==> config.mk <==
export PLATFORM = asap7
export DESIGN_NAME = bin2bcd_8
export DESIGN_NICKNAME = d
export VERILOG_FILES = /design/src/rtl/bin2bcd_8.sv
export SDC_FILE = /design/constraint.sdc
export NUM_CORES = 1
export LEC_CHECK = 0
export BUFFER_PORTS_ARGS = -buffer_cell BUFx2_ASAP7_75t_R
export CELL_PAD_IN_SITES_DETAIL_PLACEMENT = 1
export CELL_PAD_IN_SITES_GLOBAL_PLACEMENT = 1
export CORE_MARGIN = 1
export CORE_UTILIZATION = 50
export CORNER = BC
export DETAILED_ROUTE_END_ITERATION = 10
export GPL_TIMING_DRIVEN = 0
export PLACE_DENSITY_LB_ADDON = 0.1
export SKIP_CTS_REPAIR_TIMING = 1
export SLEW_MARGIN = 20
export SYNTH_ARGS = -nofsm -noshare
export SYNTH_HDL_FRONTEND = slang
export SYNTH_SLANG_ARGS = --single-unit
==> constraint.sdc <==
# times in ps, capacitances in fF
create_clock -name clk -period 262 [get_ports clk]
set_clock_uncertainty 15 [all_clocks]
set_input_delay 52.4 -clock clk [delete_from_list [all_inputs] [get_ports clk]]
set_output_delay 52.4 -clock clk [all_outputs]
set_load 10 [all_outputs]
==> src/rtl/bin2bcd_8.sv <==
// bin2bcd_8: sequential shift-add-3 ("double dabble") converter that turns the
// 8-bit multiplier product into three packed BCD digits (hundreds/tens/ones).
// Each input bit costs one ADJ cycle plus one SHIFT cycle, so a conversion
// takes 16 cycles from the start edge to the one-cycle done pulse.
// Optional feature: define BIN2BCD_LZB_EN to blank leading zeros (written as
// 4'hF) in the hundreds and tens digits when the result register is loaded.
module bin2bcd_8 (
  input  logic        clk,
  input  logic        rst,
  input  logic        init,
  input  logic [7:0]  bin,
  output logic [11:0] bcd,
  output logic        done
);

  typedef enum logic [1:0] {
    IDLE  = 2'd0,
    ADJ   = 2'd1,
    SHIFT = 2'd2,
    DONE  = 2'd3
  } state_t;

  state_t      state_q, state_d;
  // wr: [19:16] hundreds, [15:12] tens, [11:8] ones, [7:0] binary remainder
  logic [19:0] wr_q, wr_d;
  logic [3:0]  cnt_q, cnt_d;
  logic [11:0] bcd_q, bcd_d;
  logic        done_q, done_d;

  // Add-3 correction applied independently to each BCD nibble; the 4-bit add
  // deliberately drops any carry out of the nibble.
  logic [11:0] adj_digits;

  generate
    for (genvar gi = 0; gi < 3; gi++) begin : g_adj
      assign adj_digits[gi*4 +: 4] = (wr_q[8 + gi*4 +: 4] >= 4'd5)
                                   ? (wr_q[8 + gi*4 +: 4] + 4'd3)
                                   : wr_q[8 + gi*4 +: 4];
    end
  endgenerate

  // Working register after the left shift performed in SHIFT.
  logic [19:0] wr_shl;
  assign wr_shl = {wr_q[18:0], 1'b0};

  // Value written into the bcd register on the final shift.
  logic [11:0] load_val;
`ifdef BIN2BCD_LZB_EN
  logic [3:0] hund_digit;
  logic [3:0] tens_digit;
  assign hund_digit = wr_shl[19:16];
  assign tens_digit = wr_shl[15:12];
  assign load_val = {
    (hund_digit == 4'd0) ? 4'hF : hund_digit,
    ((hund_digit == 4'd0) && (tens_digit == 4'd0)) ? 4'hF : tens_digit,
    wr_shl[11:8]
  };
`else
  assign load_val = wr_shl[19:8];
`endif

  // Next-state and datapath update for the conversion FSM.
  always_comb begin
    state_d = state_q;
    wr_d    = wr_q;
    cnt_d   = cnt_q;
    bcd_d   = bcd_q;
    done_d  = 1'b0;
    case (state_q)
      IDLE: begin
        if (init) begin
          wr_d    = {12'h000, bin};
          cnt_d   = 4'd8;
          state_d = ADJ;
        end
      end
      ADJ: begin
        wr_d    = {adj_digits, wr_q[7:0]};
        state_d = SHIFT;
      end
      SHIFT: begin
        wr_d  = wr_shl;
        cnt_d = cnt_q - 4'd1;
        if (cnt_q == 4'd1) begin
          bcd_d   = load_val;
          done_d  = 1'b1;
          state_d = DONE;
        end else begin
          state_d = ADJ;
        end
      end
      DONE: begin
        // done_q is high during this state; always return to IDLE.
        state_d = IDLE;
      end
      default: begin
        state_d = IDLE;
      end
    endcase
  end

  // State and result registers; reset aborts any conversion in progress.
  always_ff @(posedge clk) begin
    if (rst) begin
      state_q <= IDLE;
      wr_q    <= 20'h00000;
      cnt_q   <= 4'd0;
      bcd_q   <= 12'h000;
      done_q  <= 1'b0;
    end else begin
      state_q <= state_d;
      wr_q    <= wr_d;
      cnt_q   <= cnt_d;
      bcd_q   <= bcd_d;
      done_q  <= done_d;
    end
  end

  assign bcd  = bcd_q;
  assign done = done_q;

endmodule

---- Word level (Yosys, flattened, before mapping) ----
Index checks and enable logic that the tools add are counted.
word-level totals
  bits of input ports ..................... 11
  word-level logic and storage cells ...... 46
  register bits ........................... 39
  output and inout bits ................... 13
operators by class
  reductions and logical operators ........ 10
  bitwise logic cells ..................... 2
  add/subtract/negate cells ............... 4
  $lt $le $gt $ge ......................... 3
  equal/unequal tests ..................... 8
  muxes and demuxes ....................... 11
operators with widths
  cell                                                                count
  case mux 20 bit (3 select lines)                                    1
  2-to-1 mux 20 bit                                                   1
  2-to-1 mux 4 bit                                                    4
  adder 4 x 2 -> 4 bit (second input constant)                        3
  greater-or-equal comparator 4 x 3 -> 1 bit (second input constant)  3
  AND reduction 3 bit                                                 4
  != test 2 bit (second input constant)                               4
  case mux 2 bit (4 select lines)                                     1
  case mux 4 bit (2 select lines)                                     1
  equality test 2 bit (second input constant)                         2
  equality test 4 x 1 -> 1 bit (second input constant)                1
  2-to-1 mux 2 bit                                                    2
  AND reduction 2 bit                                                 2
  subtractor 4 x 1 -> 4 bit (second input constant)                   1
  nonzero test 3 bit                                                  1
  equality test 2 x 1 -> 1 bit (second input constant)                1
  logical NOT 2 bit                                                   1
  NOT 1 bit                                                           2
  nonzero test 2 bit                                                  1
  OR reduction 2 bit                                                  1
  2-to-1 mux 1 bit                                                    1

---- Logic depth before layout (Yosys ltp) ----
Gate-level depths: netlist (run 1).
  word-level depth ........................ 3
  gate-level depth with buffers ........... 6
  depth with buffers taken out ............ 4

---- Worst setup path after synthesis (run 1) ----
Ideal clock, no wire load.
  kind .................................... input port to flip-flop
  from .................................... in init
  to ...................................... reg wr_q[11]
  data arrival time ....................... 153.3 ps
  library setup time ...................... 15.2 ps
  path buffers ............................ 2
  cell stages on the path ................. 5
  path slack .............................. 78.5 ps
  data required time ...................... 231.8 ps
  path through ............................ BUFx2 > OAI21x1 > BUFx2 > AND4x1 > OA31x2
on the way
  word-level cells in the longest chain between the ends .. 2
RTL lines
  item                           line  RTL
  start: declaration             10    input logic init,
  != test 2 bit (no line)        -
  AND reduction 3 bit (no line)  -
  end signal: assignment         112   wr_q <= wr_d;
  end: declaration               25    logic [19:0] wr_q, wr_d;
No other way between the ends.
A chain may end at the register's enable or synchronous reset.

---- Worst setup path after layout (run 1) ----
  from .................................... reg state_q[1]
  to ...................................... reg bcd_q[7] (netlist: bcd[7])
on the way
  word-level cells in the longest chain between the ends .. 2
RTL lines
  item                           line  RTL
  start: declaration             23    state_t state_q, state_d;
  start signal: assignment       111   state_q <= state_d;
  equality test 2 bit            69    case (state_q)
  AND reduction 2 bit (no line)  -
  end signal: assignment         108   bcd_q <= 12'h000;
  end signal: assignment         114   bcd_q <= bcd_d;
  end: declaration               27    logic [11:0] bcd_q, bcd_d;
No other way between the ends.

==> flow_metrics.tcl, run 1 <==
set metrics [dict create \
    tns_ps 0 \
    die_h_um 9.882 \
    synthCells 235 \
    grt_use_total 0.07555 \
    die_w_um 9.882 \
    r2r_slack_ps 75 \
    synth_nets 246 \
    io_buffers 22 \
    crit_path_max_fanout 10 \
    fin_nets 275 \
    vias 2178 \
    syn2layout_area_growth_pct 13.84 \
    r2r-end "bcd[7]" \
    grt_first_pass_wirelength_um 970 \
    coreArea_um2 59.19 \
    clockRootBuffer "BUFx2" \
    synth-seq-cells 39 \
    worst_slack_ps 74.96 \
    gr-total-overflow 0 \
    avgSynthCellArea_um2 0.1322 \
    synth_seq_area_share 0.3660 \
    p_per_area_nw_per_um2 15160 \
    period_share 0.7139 \
    fillers 438 \
    gpl.final_weighted_congestion 0.5148 \
    worstPathArrival_ps 203 \
    power.leakage_nw 22.42 \
    hold_viol 0 \
    synth-warning-count 1 \
    status "completed" \
    post_synth_num_cell_types 34 \
    fin_util 0.5975 \
    avgViaCountPerCell 6.785 \
    slew_viol_final 0 \
    fmax_ghz 5.347 \
    cp.required_ps 278 \
    ir_drop_mv 3.132 \
    synth_ff_type "DFFHQNx1" \
    grt_max_degree 13 \
    final-setup-viol-count 0 \
    drive_above_1_share 0.3660 \
    holdPathEnd "wr_q[3]" \
    route.detailed.drc 0 \
    timing.max_cap.violations 0 \
    numCtsBuffers 5 \
    routedWlPerCell_um 1.822 \
    min_from "rst" \
    drtPass1Iterations 3 \
    yosys-top-cells-count "DFFHQNx1, INVx1, NAND2x1, AND3x1, OA211x2" \
    worstMarginPinSlew_ps 43.26 \
    dp_slack_ps 67.88 \
    die-area_um2 97.65 \
    worst-setup-path-type "flop to flop" \
    ios 24 \
    cp-end-kind "flop" \
    rsz0062_at_grt "false" \
    num_rows 28 \
    hpwl_um 442.4 \
    synth_area_um2 31.07 \
    layout_min_cycle_time_ps 187.0 \
    htreeDepth 2 \
    power_frac_seq 0.472 \
    diodes 0 \
    synth_area_leaders "DFFHQNx1, OA211x2, NAND2x1" \
    yosysMostFrequentCell "DFFHQNx1" \
    ant_nets 0 \
    grt_pass1_vias 2125 \
    clkLatencyLatePin_ps 39 \
    path_clk_slew_ps 28 \
    finalWirelength_um 585 \
    timing.hold.ws_ps 8.369 \
    cell_internal_pwr_mw 0.3936 \
    cp-start-kind "flop" \
    min_path_cells 2 \
    pwr-share-clk 0.335 \
    pwr-share-comb 0.193 \
    synth_top_cell_by_area "DFFHQNx1" \
    drt_iter0_drc 38 \
    hp-class "input pin to flop" \
    r2r_cells 6 \
    cts.path.max_buffers 2 \
    async_flop_share 0 \
    p_sw_frac 0.2659 \
    cts_tree "done" \
    clock_sinks 39 \
    relSlewSlack 0.8648 \
    p_switching_mw 0.1426 \
    r2r-start "state_q[1]" \
    initial_core_util 0.5249 \
    synth.top_cell.area_share 0.3660 \
]
routing by layer:
metal / up-vias / share of wire / routed length, µm / GRT usage
M7: - / 0 / 0 / 0
M6: 0 / 0 / 0 / 0
M5: 0 / 0.0085 / 5 / 0.01120
M4: 8 / 0.074 / 43 / 0.02728
M3: 86 / 0.49 / 288 / 0.1536
M2: 1210 / 0.42 / 248 / 0.1728
M1: 874 / - / - / -
flip-flops by register name, summed over array words and instances, names as in the netlist:
name     count
bcd         12
wr_q        20
state_q      2
cnt_q        4
done         1
critical path, cell delays in order (launching register included):
cell and delay (ps):
DFFHQNx1 41, BUFx6f 18, OR5x1 36, BUFx6f 18
BUFx12f 17, NAND2x1 8, OA211x2 20
through the flow:
step | instance area (µm²) | cells | total power [mW]
CTS | 35.37 | 321 | 0.5367
global placement | 34.31 | 313 | 0.3642
global route | 35.37 | 321 | 0.5474
finish | 35.37 | 321 | 0.5362
detailed placement | 34.31 | 313 | 0.3653
floorplan | 31.07 | 235 | 0.3507
cell usage in the layout, fill, tap and decap left out, types with 2 or more instances in the layout:
cell type and count:
DFFHQNx1 39, INVx1 37, BUFx2 37, NAND2x1 19, AND3x1 18, OA211x2 16
AND2x2 10, AO21x1 9, OA21x2 9, AOI221x1 7, AND4x1 6, AO22x1 5
OR3x1 5, XNOR2x2 5, OA31x2 5, BUFx6f 4, AOI22x1 4, AOI211x1 4
AOI21x1 3, BUFx12 3, BUFx3 2, OAI21x1 2, NAND3x1 2, OR4x1 2
NOR2x1 2
cell type report:
type,instances,area (µm²),area share
flip-flops and latches,39,11.37,0.3215
repair buffers,22,1.604,0.04534
clock buffers,8,1.064,0.03009
plain buffers,17,1.750,0.04946
well taps,56,1.633,0.04617
inverters,39,1.750,0.04946
multi-input cells,140,16.20,0.4580
power groups by stage:
stage | registers (mW) | logic [mW] | clock network (mW)
6_report | 0.253 | 0.104 | 0.179
5_1_grt | 0.254 | 0.109 | 0.185
4_1_cts | 0.253 | 0.104 | 0.180
3_5_place_dp | 0.262 | 0.103 | 0
3_3_place_gp | 0.262 | 0.103 | 0
2_1_floorplan | 0.260 | 0.0904 | 0
kinds of logic (layout without fill, tap and decap cells):
logic type | after synthesis | count (layout) | synth area share
XOR/XNOR | 5 | 5 | 0.02581
buffers and inverters | 56 | 86 | 0.1126
flip-flops | 39 | 39 | 0.3660
AND/OR/NAND/NOR | 68 | 68 | 0.2023
AO/OA/AOI/OAI | 67 | 67 | 0.2933
worst max path at each step:
stage / startpoint / depth (start not counted) / endpoint
global placement: init / 5 / wr_q[11]
finish: state_q[1] / 6 / bcd[7]
detailed placement: init / 5 / wr_q[11]
CTS: state_q[0] / 6 / bcd[7]
floorplan: init / 5 / wr_q[11]
global route: state_q[0] / 6 / bcd[8]
Power figures use the tool's default switching activity.
==> run 2, diff against run 1 <==
--- a/config.mk
+++ b/config.mk
@@ -5,11 +5,12 @@
 export SDC_FILE = /design/constraint.sdc
 export NUM_CORES = 1
 export LEC_CHECK = 0
+export ABC_AREA = 1
 export BUFFER_PORTS_ARGS = -buffer_cell BUFx2_ASAP7_75t_R
 export CELL_PAD_IN_SITES_DETAIL_PLACEMENT = 1
 export CELL_PAD_IN_SITES_GLOBAL_PLACEMENT = 1
 export CORE_MARGIN = 1
-export CORE_UTILIZATION = 50
+export CORE_UTILIZATION = 43
 export CORNER = BC
 export DETAILED_ROUTE_END_ITERATION = 10
 export GPL_TIMING_DRIVEN = 0
==> constraint.sdc (replaced) <==
# times in ps, capacitances in fF
create_clock -name clk -period 170 [get_ports clk]
set_clock_uncertainty 15 [all_clocks]
set_input_delay 34 -clock clk [delete_from_list [all_inputs] [get_ports clk]]
set_output_delay 34 -clock clk [all_outputs]
set_load 10 [all_outputs]
==> run 2 against run 1 <==
Effect of this change: the run now ends with setup timing unresolved; design area grew 22%; critical path depth unchanged; first-iteration DRC count is 32% lower; critical path type unchanged; highest routed layer unchanged.
==> flow_metrics.tcl, run 2 <==
set metrics [dict create \
    synth_comb_area_leader "compound AO/OA/AOI/OAI gates" \
    ir_drop_mv 5.379 \
    synth.top_cell.area_share 0.3241 \
    fin_util 0.5402 \
    cts_tree "done" \
    top_register "wr_q" \
    synthCells 267 \
    cp-start-kind "flop" \
    post_synth_num_cell_types 27 \
    synth-warning-count 1 \
    dp_slack_ps -12.82 \
    grt_first_pass_wirelength_mm 1.019 \
    tns_ps -3.495 \
    grt_use_total 0.06539 \
    clkLatencyLatePin_ps 41 \
    drtPass1Iterations 3 \
    synth_xor_xnor_area_share 0.01828 \
    coreArea_um2 79.87 \
    path_clk_slew_ps 30 \
    die_w_um 11.03 \
    route.detailed.drc 0 \
    power_mw 0.9021 \
    htreeDepth 2 \
    worstMarginPinSlew_ps 55.84 \
    place_area_um2 38.62 \
    synth-seq-cells 39 \
    io_buffers 22 \
    num_rows 33 \
    slew_viol_final 0 \
    worst-setup-path-type "flop to flop" \
    synth_seq_area_share 0.3241 \
    r2r-start "state_q[0]" \
    r2r_slack_ps -1 \
    die-area_um2 121.7 \
    synth_area_leaders "DFFHQNx1, AOI21x1, NAND3x1" \
    crit_path_max_fanout 6 \
    drive_above_1_share 0.3455 \
    synth_area_um2 35.09 \
    violations "setup timing" \
    p_per_area_nw_per_um2 20910 \
    drt_iter0_drc 26 \
    grt_pass1_vias 2246 \
    grt_max_degree 13 \
    gr-total-overflow 0 \
    placed_cells 355 \
    crit_end "wr_q[9]" \
    final-setup-viol-count 3 \
    synth_nets 278 \
    ios 24 \
    worstPathArrival_ps 188 \
    fin_nets 340 \
    fin_cells 396 \
    ant_nets 0 \
    die_h_um 11.03 \
    async_flop_share 0 \
    routedWlPerCell_um 1.636 \
    hpwl_um 460 \
    cp-end-kind "flop" \
    final_area_um2 43.14 \
    r2r-end "wr_q[9]" \
    hold_viol 0 \
    fmax_ghz 5.835 \
    synth-simple-area-share 0.2584 \
    cts.path.max_buffers 2 \
    timing.hold.ws_ps 3.434 \
    synth_ff_type "DFFHQNx1" \
    layout_min_cycle_time_ps 171.4 \
    yosysMostFrequentCell "INVx1" \
    rsz0062_at_grt "true" \
    layout_commonest_cell "INVx1" \
    r2r_cells 6 \
    synth_top_cell_by_area "DFFHQNx1" \
    finalWirelength_um 648 \
    period_share 1.008 \
    gpl.final_weighted_congestion 0.5240 \
    avgSynthCellArea_um2 0.1314 \
    vias 2320 \
    cp.required_ps 187 \
    clockRootBuffer "BUFx2" \
    startpoint "state_q[0]" \
    numCtsBuffers 5 \
    diodes 0 \
    initial_core_util 0.4394 \
    synth_adder_area_share 0 \
    largest_reg_flops 20 \
    worst_slack_ps -1.366 \
    clock_sinks 39 \
    timing.max_cap.violations 0 \
    yosys-top-cells-count "INVx1, AOI21x1, DFFHQNx1, NAND3x1, AO21x1" \
    synth_compound_area_frac 0.2754 \
    syn2layout_area_growth_pct 22.93 \
    status "finished, violations left" \
    hp-class "input pin to flop" \
    relSlewSlack 0.8255 \
    avgViaCountPerCell 5.859 \
    power.leakage_nw 28.26 \
    final_cell_mix "INVx1, AOI21x1, DFFHQNx1" \
]
[run 2: layout make-up]
class                      instances  area [µm²]
buffer                            20       2.537
timing repair buffer              53       4.476
sequential                        39       11.37
tap                               66       1.925
clock buffer                       8       1.108
multi-input combinational        165       19.68
inverter                          45       2.041
fill                             583       36.73
[run 2: report_power, final]
group | total, mW | internal, mW | switching [mW]
registers | 0.378 | 0.367 | 0.0117
logic | 0.234 | 0.0993 | 0.134
clock network | 0.290 | 0.165 | 0.125
[run 2: kinds of logic after synthesis]
group,Yosys count
flops,39
compound gates,85
xor+xnor,4
simple gates,74
buf+inv,65
[run 2: worst min path at each step]
stage / start / end / cells past startpoint
3_5_place_dp: rst / wr_q[3] / 2
2_1_floorplan: bin[2] / wr_q[2] / 2
4_1_cts: rst / wr_q[3] / 2
6_report: bin[3] / wr_q[3] / 4
3_3_place_gp: rst / wr_q[4] / 2
5_1_grt: bin[3] / wr_q[3] / 4
[run 2: critical path, cell delays in order, from the launching register on]
cell and delay (ps):
DFFHQNx1 43, BUFx6f 17, BUFx3 18, XNOR2x2 29, AO21x1 18, AND2x4 14
NOR2x2 6
[run 2: layer usage]
metal	GRT usage	vias to the layer above	wire length [µm]
M7	0	-	0
M6	0	0	0
M5	0.01604	0	13
M4	0.02070	22	23
M3	0.1413	51	343
M2	0.1372	1263	267
M1	-	984	-
==> run 3, diff against run 2 <==
--- a/config.mk
+++ b/config.mk
@@ -5,12 +5,12 @@
 export SDC_FILE = /design/constraint.sdc
 export NUM_CORES = 1
 export LEC_CHECK = 0
-export ABC_AREA = 1
 export BUFFER_PORTS_ARGS = -buffer_cell BUFx2_ASAP7_75t_R
 export CELL_PAD_IN_SITES_DETAIL_PLACEMENT = 1
 export CELL_PAD_IN_SITES_GLOBAL_PLACEMENT = 1
+export CORE_ASPECT_RATIO = 0.75
 export CORE_MARGIN = 1
-export CORE_UTILIZATION = 43
+export CORE_UTILIZATION = 42
 export CORNER = BC
 export DETAILED_ROUTE_END_ITERATION = 10
 export GPL_TIMING_DRIVEN = 0
==> run 3 against run 2 <==
Effect of this change: sequential share of layout area up 3.8 points; cell count down 14%; non-clock buffer count down 11; highest routed layer unchanged; the run still ends with setup timing unresolved; core utilization down 1.7 points; combinational power down 25%; wire length up 1.2%; maximum frequency down 5.4%; sequential power up 3%.
==> flow_metrics.tcl, run 3 (same netlist as run 1, synthesis figures left out) <==
set metrics [dict create \
    grt_first_pass_wirelength_mm 1.006 \
    layout_min_cycle_time_ps 181.2 \
    startpoint "state_q[0]" \
    rsz0062_at_grt "true" \
    power.leakage_nw 26.26 \
    clkLatencyLatePin_ps 39 \
    relSlewSlack 0.8423 \
    largest_reg_flops 20 \
    coreArea_um2 72.04 \
    ant_nets 0 \
    grt_pass1_vias 2093 \
    slew_viol_final 0 \
    clock_sinks 39 \
    grt_use_total 0.07120 \
    num_rows 27 \
    cp-end-kind "flop" \
    final-setup-viol-count 22 \
    worst_slack_ps -11.17 \
    cp-start-kind "flop" \
    path_clk_slew_ps 28 \
    worstPathArrival_ps 205 \
    drive_above_1_share 0.4271 \
    register_area_um2 11.39 \
    finalWirelength_um 656 \
    worst-setup-path-type "flop to flop" \
    ir_drop_mv 6.318 \
    p_per_area_nw_per_um2 20610 \
    timing.max_cap.violations 0 \
    worstMarginPinSlew_ps 50.46 \
    wl_m3_um 308 \
    final_area_um2 37.70 \
    m2_length_um 287 \
    cts.path.max_buffers 2 \
    status "finished, violations left" \
    crit_path_max_fanout 10 \
    gpl.final_weighted_congestion 0.5328 \
    r2r_cells 6 \
    crit_end "bcd[9]" \
    syn2layout_area_growth_pct 21.35 \
    hp-class "input pin to flop" \
    numCtsBuffers 5 \
    routedWlPerCell_um 1.918 \
    fillers 523 \
    m4WireLength_um 50 \
    place_area_um2 34.28 \
    fin_nets 298 \
    violations "setup timing" \
    initial_core_util 0.4313 \
    drt_iter0_drc 46 \
    hold_viol 0 \
    die_w_um 11.93 \
    diodes 0 \
    top_register "wr_q" \
    period_share 1.066 \
    r2r_slack_ps -11 \
    route.detailed.drc 0 \
    hpwl_um 446.3 \
    r2r-start "state_q[0]" \
    clockRootBuffer "BUFx2" \
    final_cell_mix "DFFHQNx1, INVx1, BUFx3" \
    cp.required_ps 194 \
    cts_tree "done" \
    ios 24 \
    grt_max_degree 12 \
    die_h_um 9.448 \
    htreeDepth 2 \
    avgViaCountPerCell 6.863 \
    io_buffers 22 \
    timing.hold.ws_ps 1.825 \
    r2r-end "bcd[9]" \
    vias 2347 \
    drtPass1Iterations 2 \
    layout_commonest_cell "DFFHQNx1" \
    die-area_um2 112.7 \
    gr-total-overflow 0 \
    multiInputGateArea_um2 16.39 \
    fmax_ghz 5.520 \
]
[run 3: changes by cell type in the layout (fill, tap and decap cells not counted), moves of 7 or more]
cell and delta:
OA211x2 +16, AND3x1 +16, AND2x2 +8, NAND3x1 -17, AOI21x1 -36, AOI221x1 +7
NOR2x1 -16, AO21x1 -8, NOR2x2 -8, OAI21x1 -13, BUFx2 -10
[run 3: final cells by class]
| class | count | area share |
|---|---|---|
| buffer | 17 | 0.05336 |
| clock buffer | 8 | 0.01972 |
| inverter | 39 | 0.04640 |
| multi-input combinational | 140 | 0.4346 |
| sequential | 39 | 0.3020 |
| tap | 54 | 0.04176 |
| timing repair buffer | 45 | 0.1021 |
[run 3: how the worst min path moves through the flow]
| stage | end | depth (start not counted) | start |
|---|---|---|---|
| after floorplan | wr_q[2] | 1 | rst |
| after global placement | wr_q[1] | 1 | wr_q[1] |
| after detailed placement | wr_q[1] | 1 | wr_q[1] |
| after CTS | wr_q[3] | 2 | rst |
| after global routing | wr_q[3] | 3 | rst |
| final | wr_q[3] | 3 | rst |
[run 3: layer usage]
| layer | global-route usage | up-vias | part of all wire |
|---|---|---|---|
| M6 | 0 | 0 | 0 |
| M3 | 0.1303 | 104 | 0.47 |
| M4 | 0.02182 | 17 | 0.076 |
| M2 | 0.1797 | 1307 | 0.44 |
| M1 | - | 919 | - |
| M5 | 0.01507 | 0 | 0.015 |
| M7 | 0 | - | 0 |
[run 3: critical path, stage by stage (launching register included)]
cell	delay, ps
DFFHQNx1	50
NAND2x1	11
OR5x1	33
BUFx6f	17
BUFx6f	15
BUFx12f	14
OA211x2	22
[run 3: per-stage QoR]
step                setup TNS (ps)  total power [mW]  utilization  std cells  worst slack [ps]
floorplan                   -47.92            0.5412            -        235            -7.989
global placement            -238.4            0.5634       0.4758        311            -19.34
detailed placement          -240.0            0.5640       0.4758        311            -19.80
CTS                         -191.9            0.7633       0.4861        319            -18.16
global route                -255.9            0.7978       0.5234        342            -14.98
finish                      -170.1            0.7770       0.5234        342            -11.17
[run 3: report_power, final]
part	leakage (nW)	switching [mW]	internal, mW
Clock	0.533	0.117	0.0945
Sequential	6.40	0.0185	0.371
Combinational	19.3	0.0872	0.0889
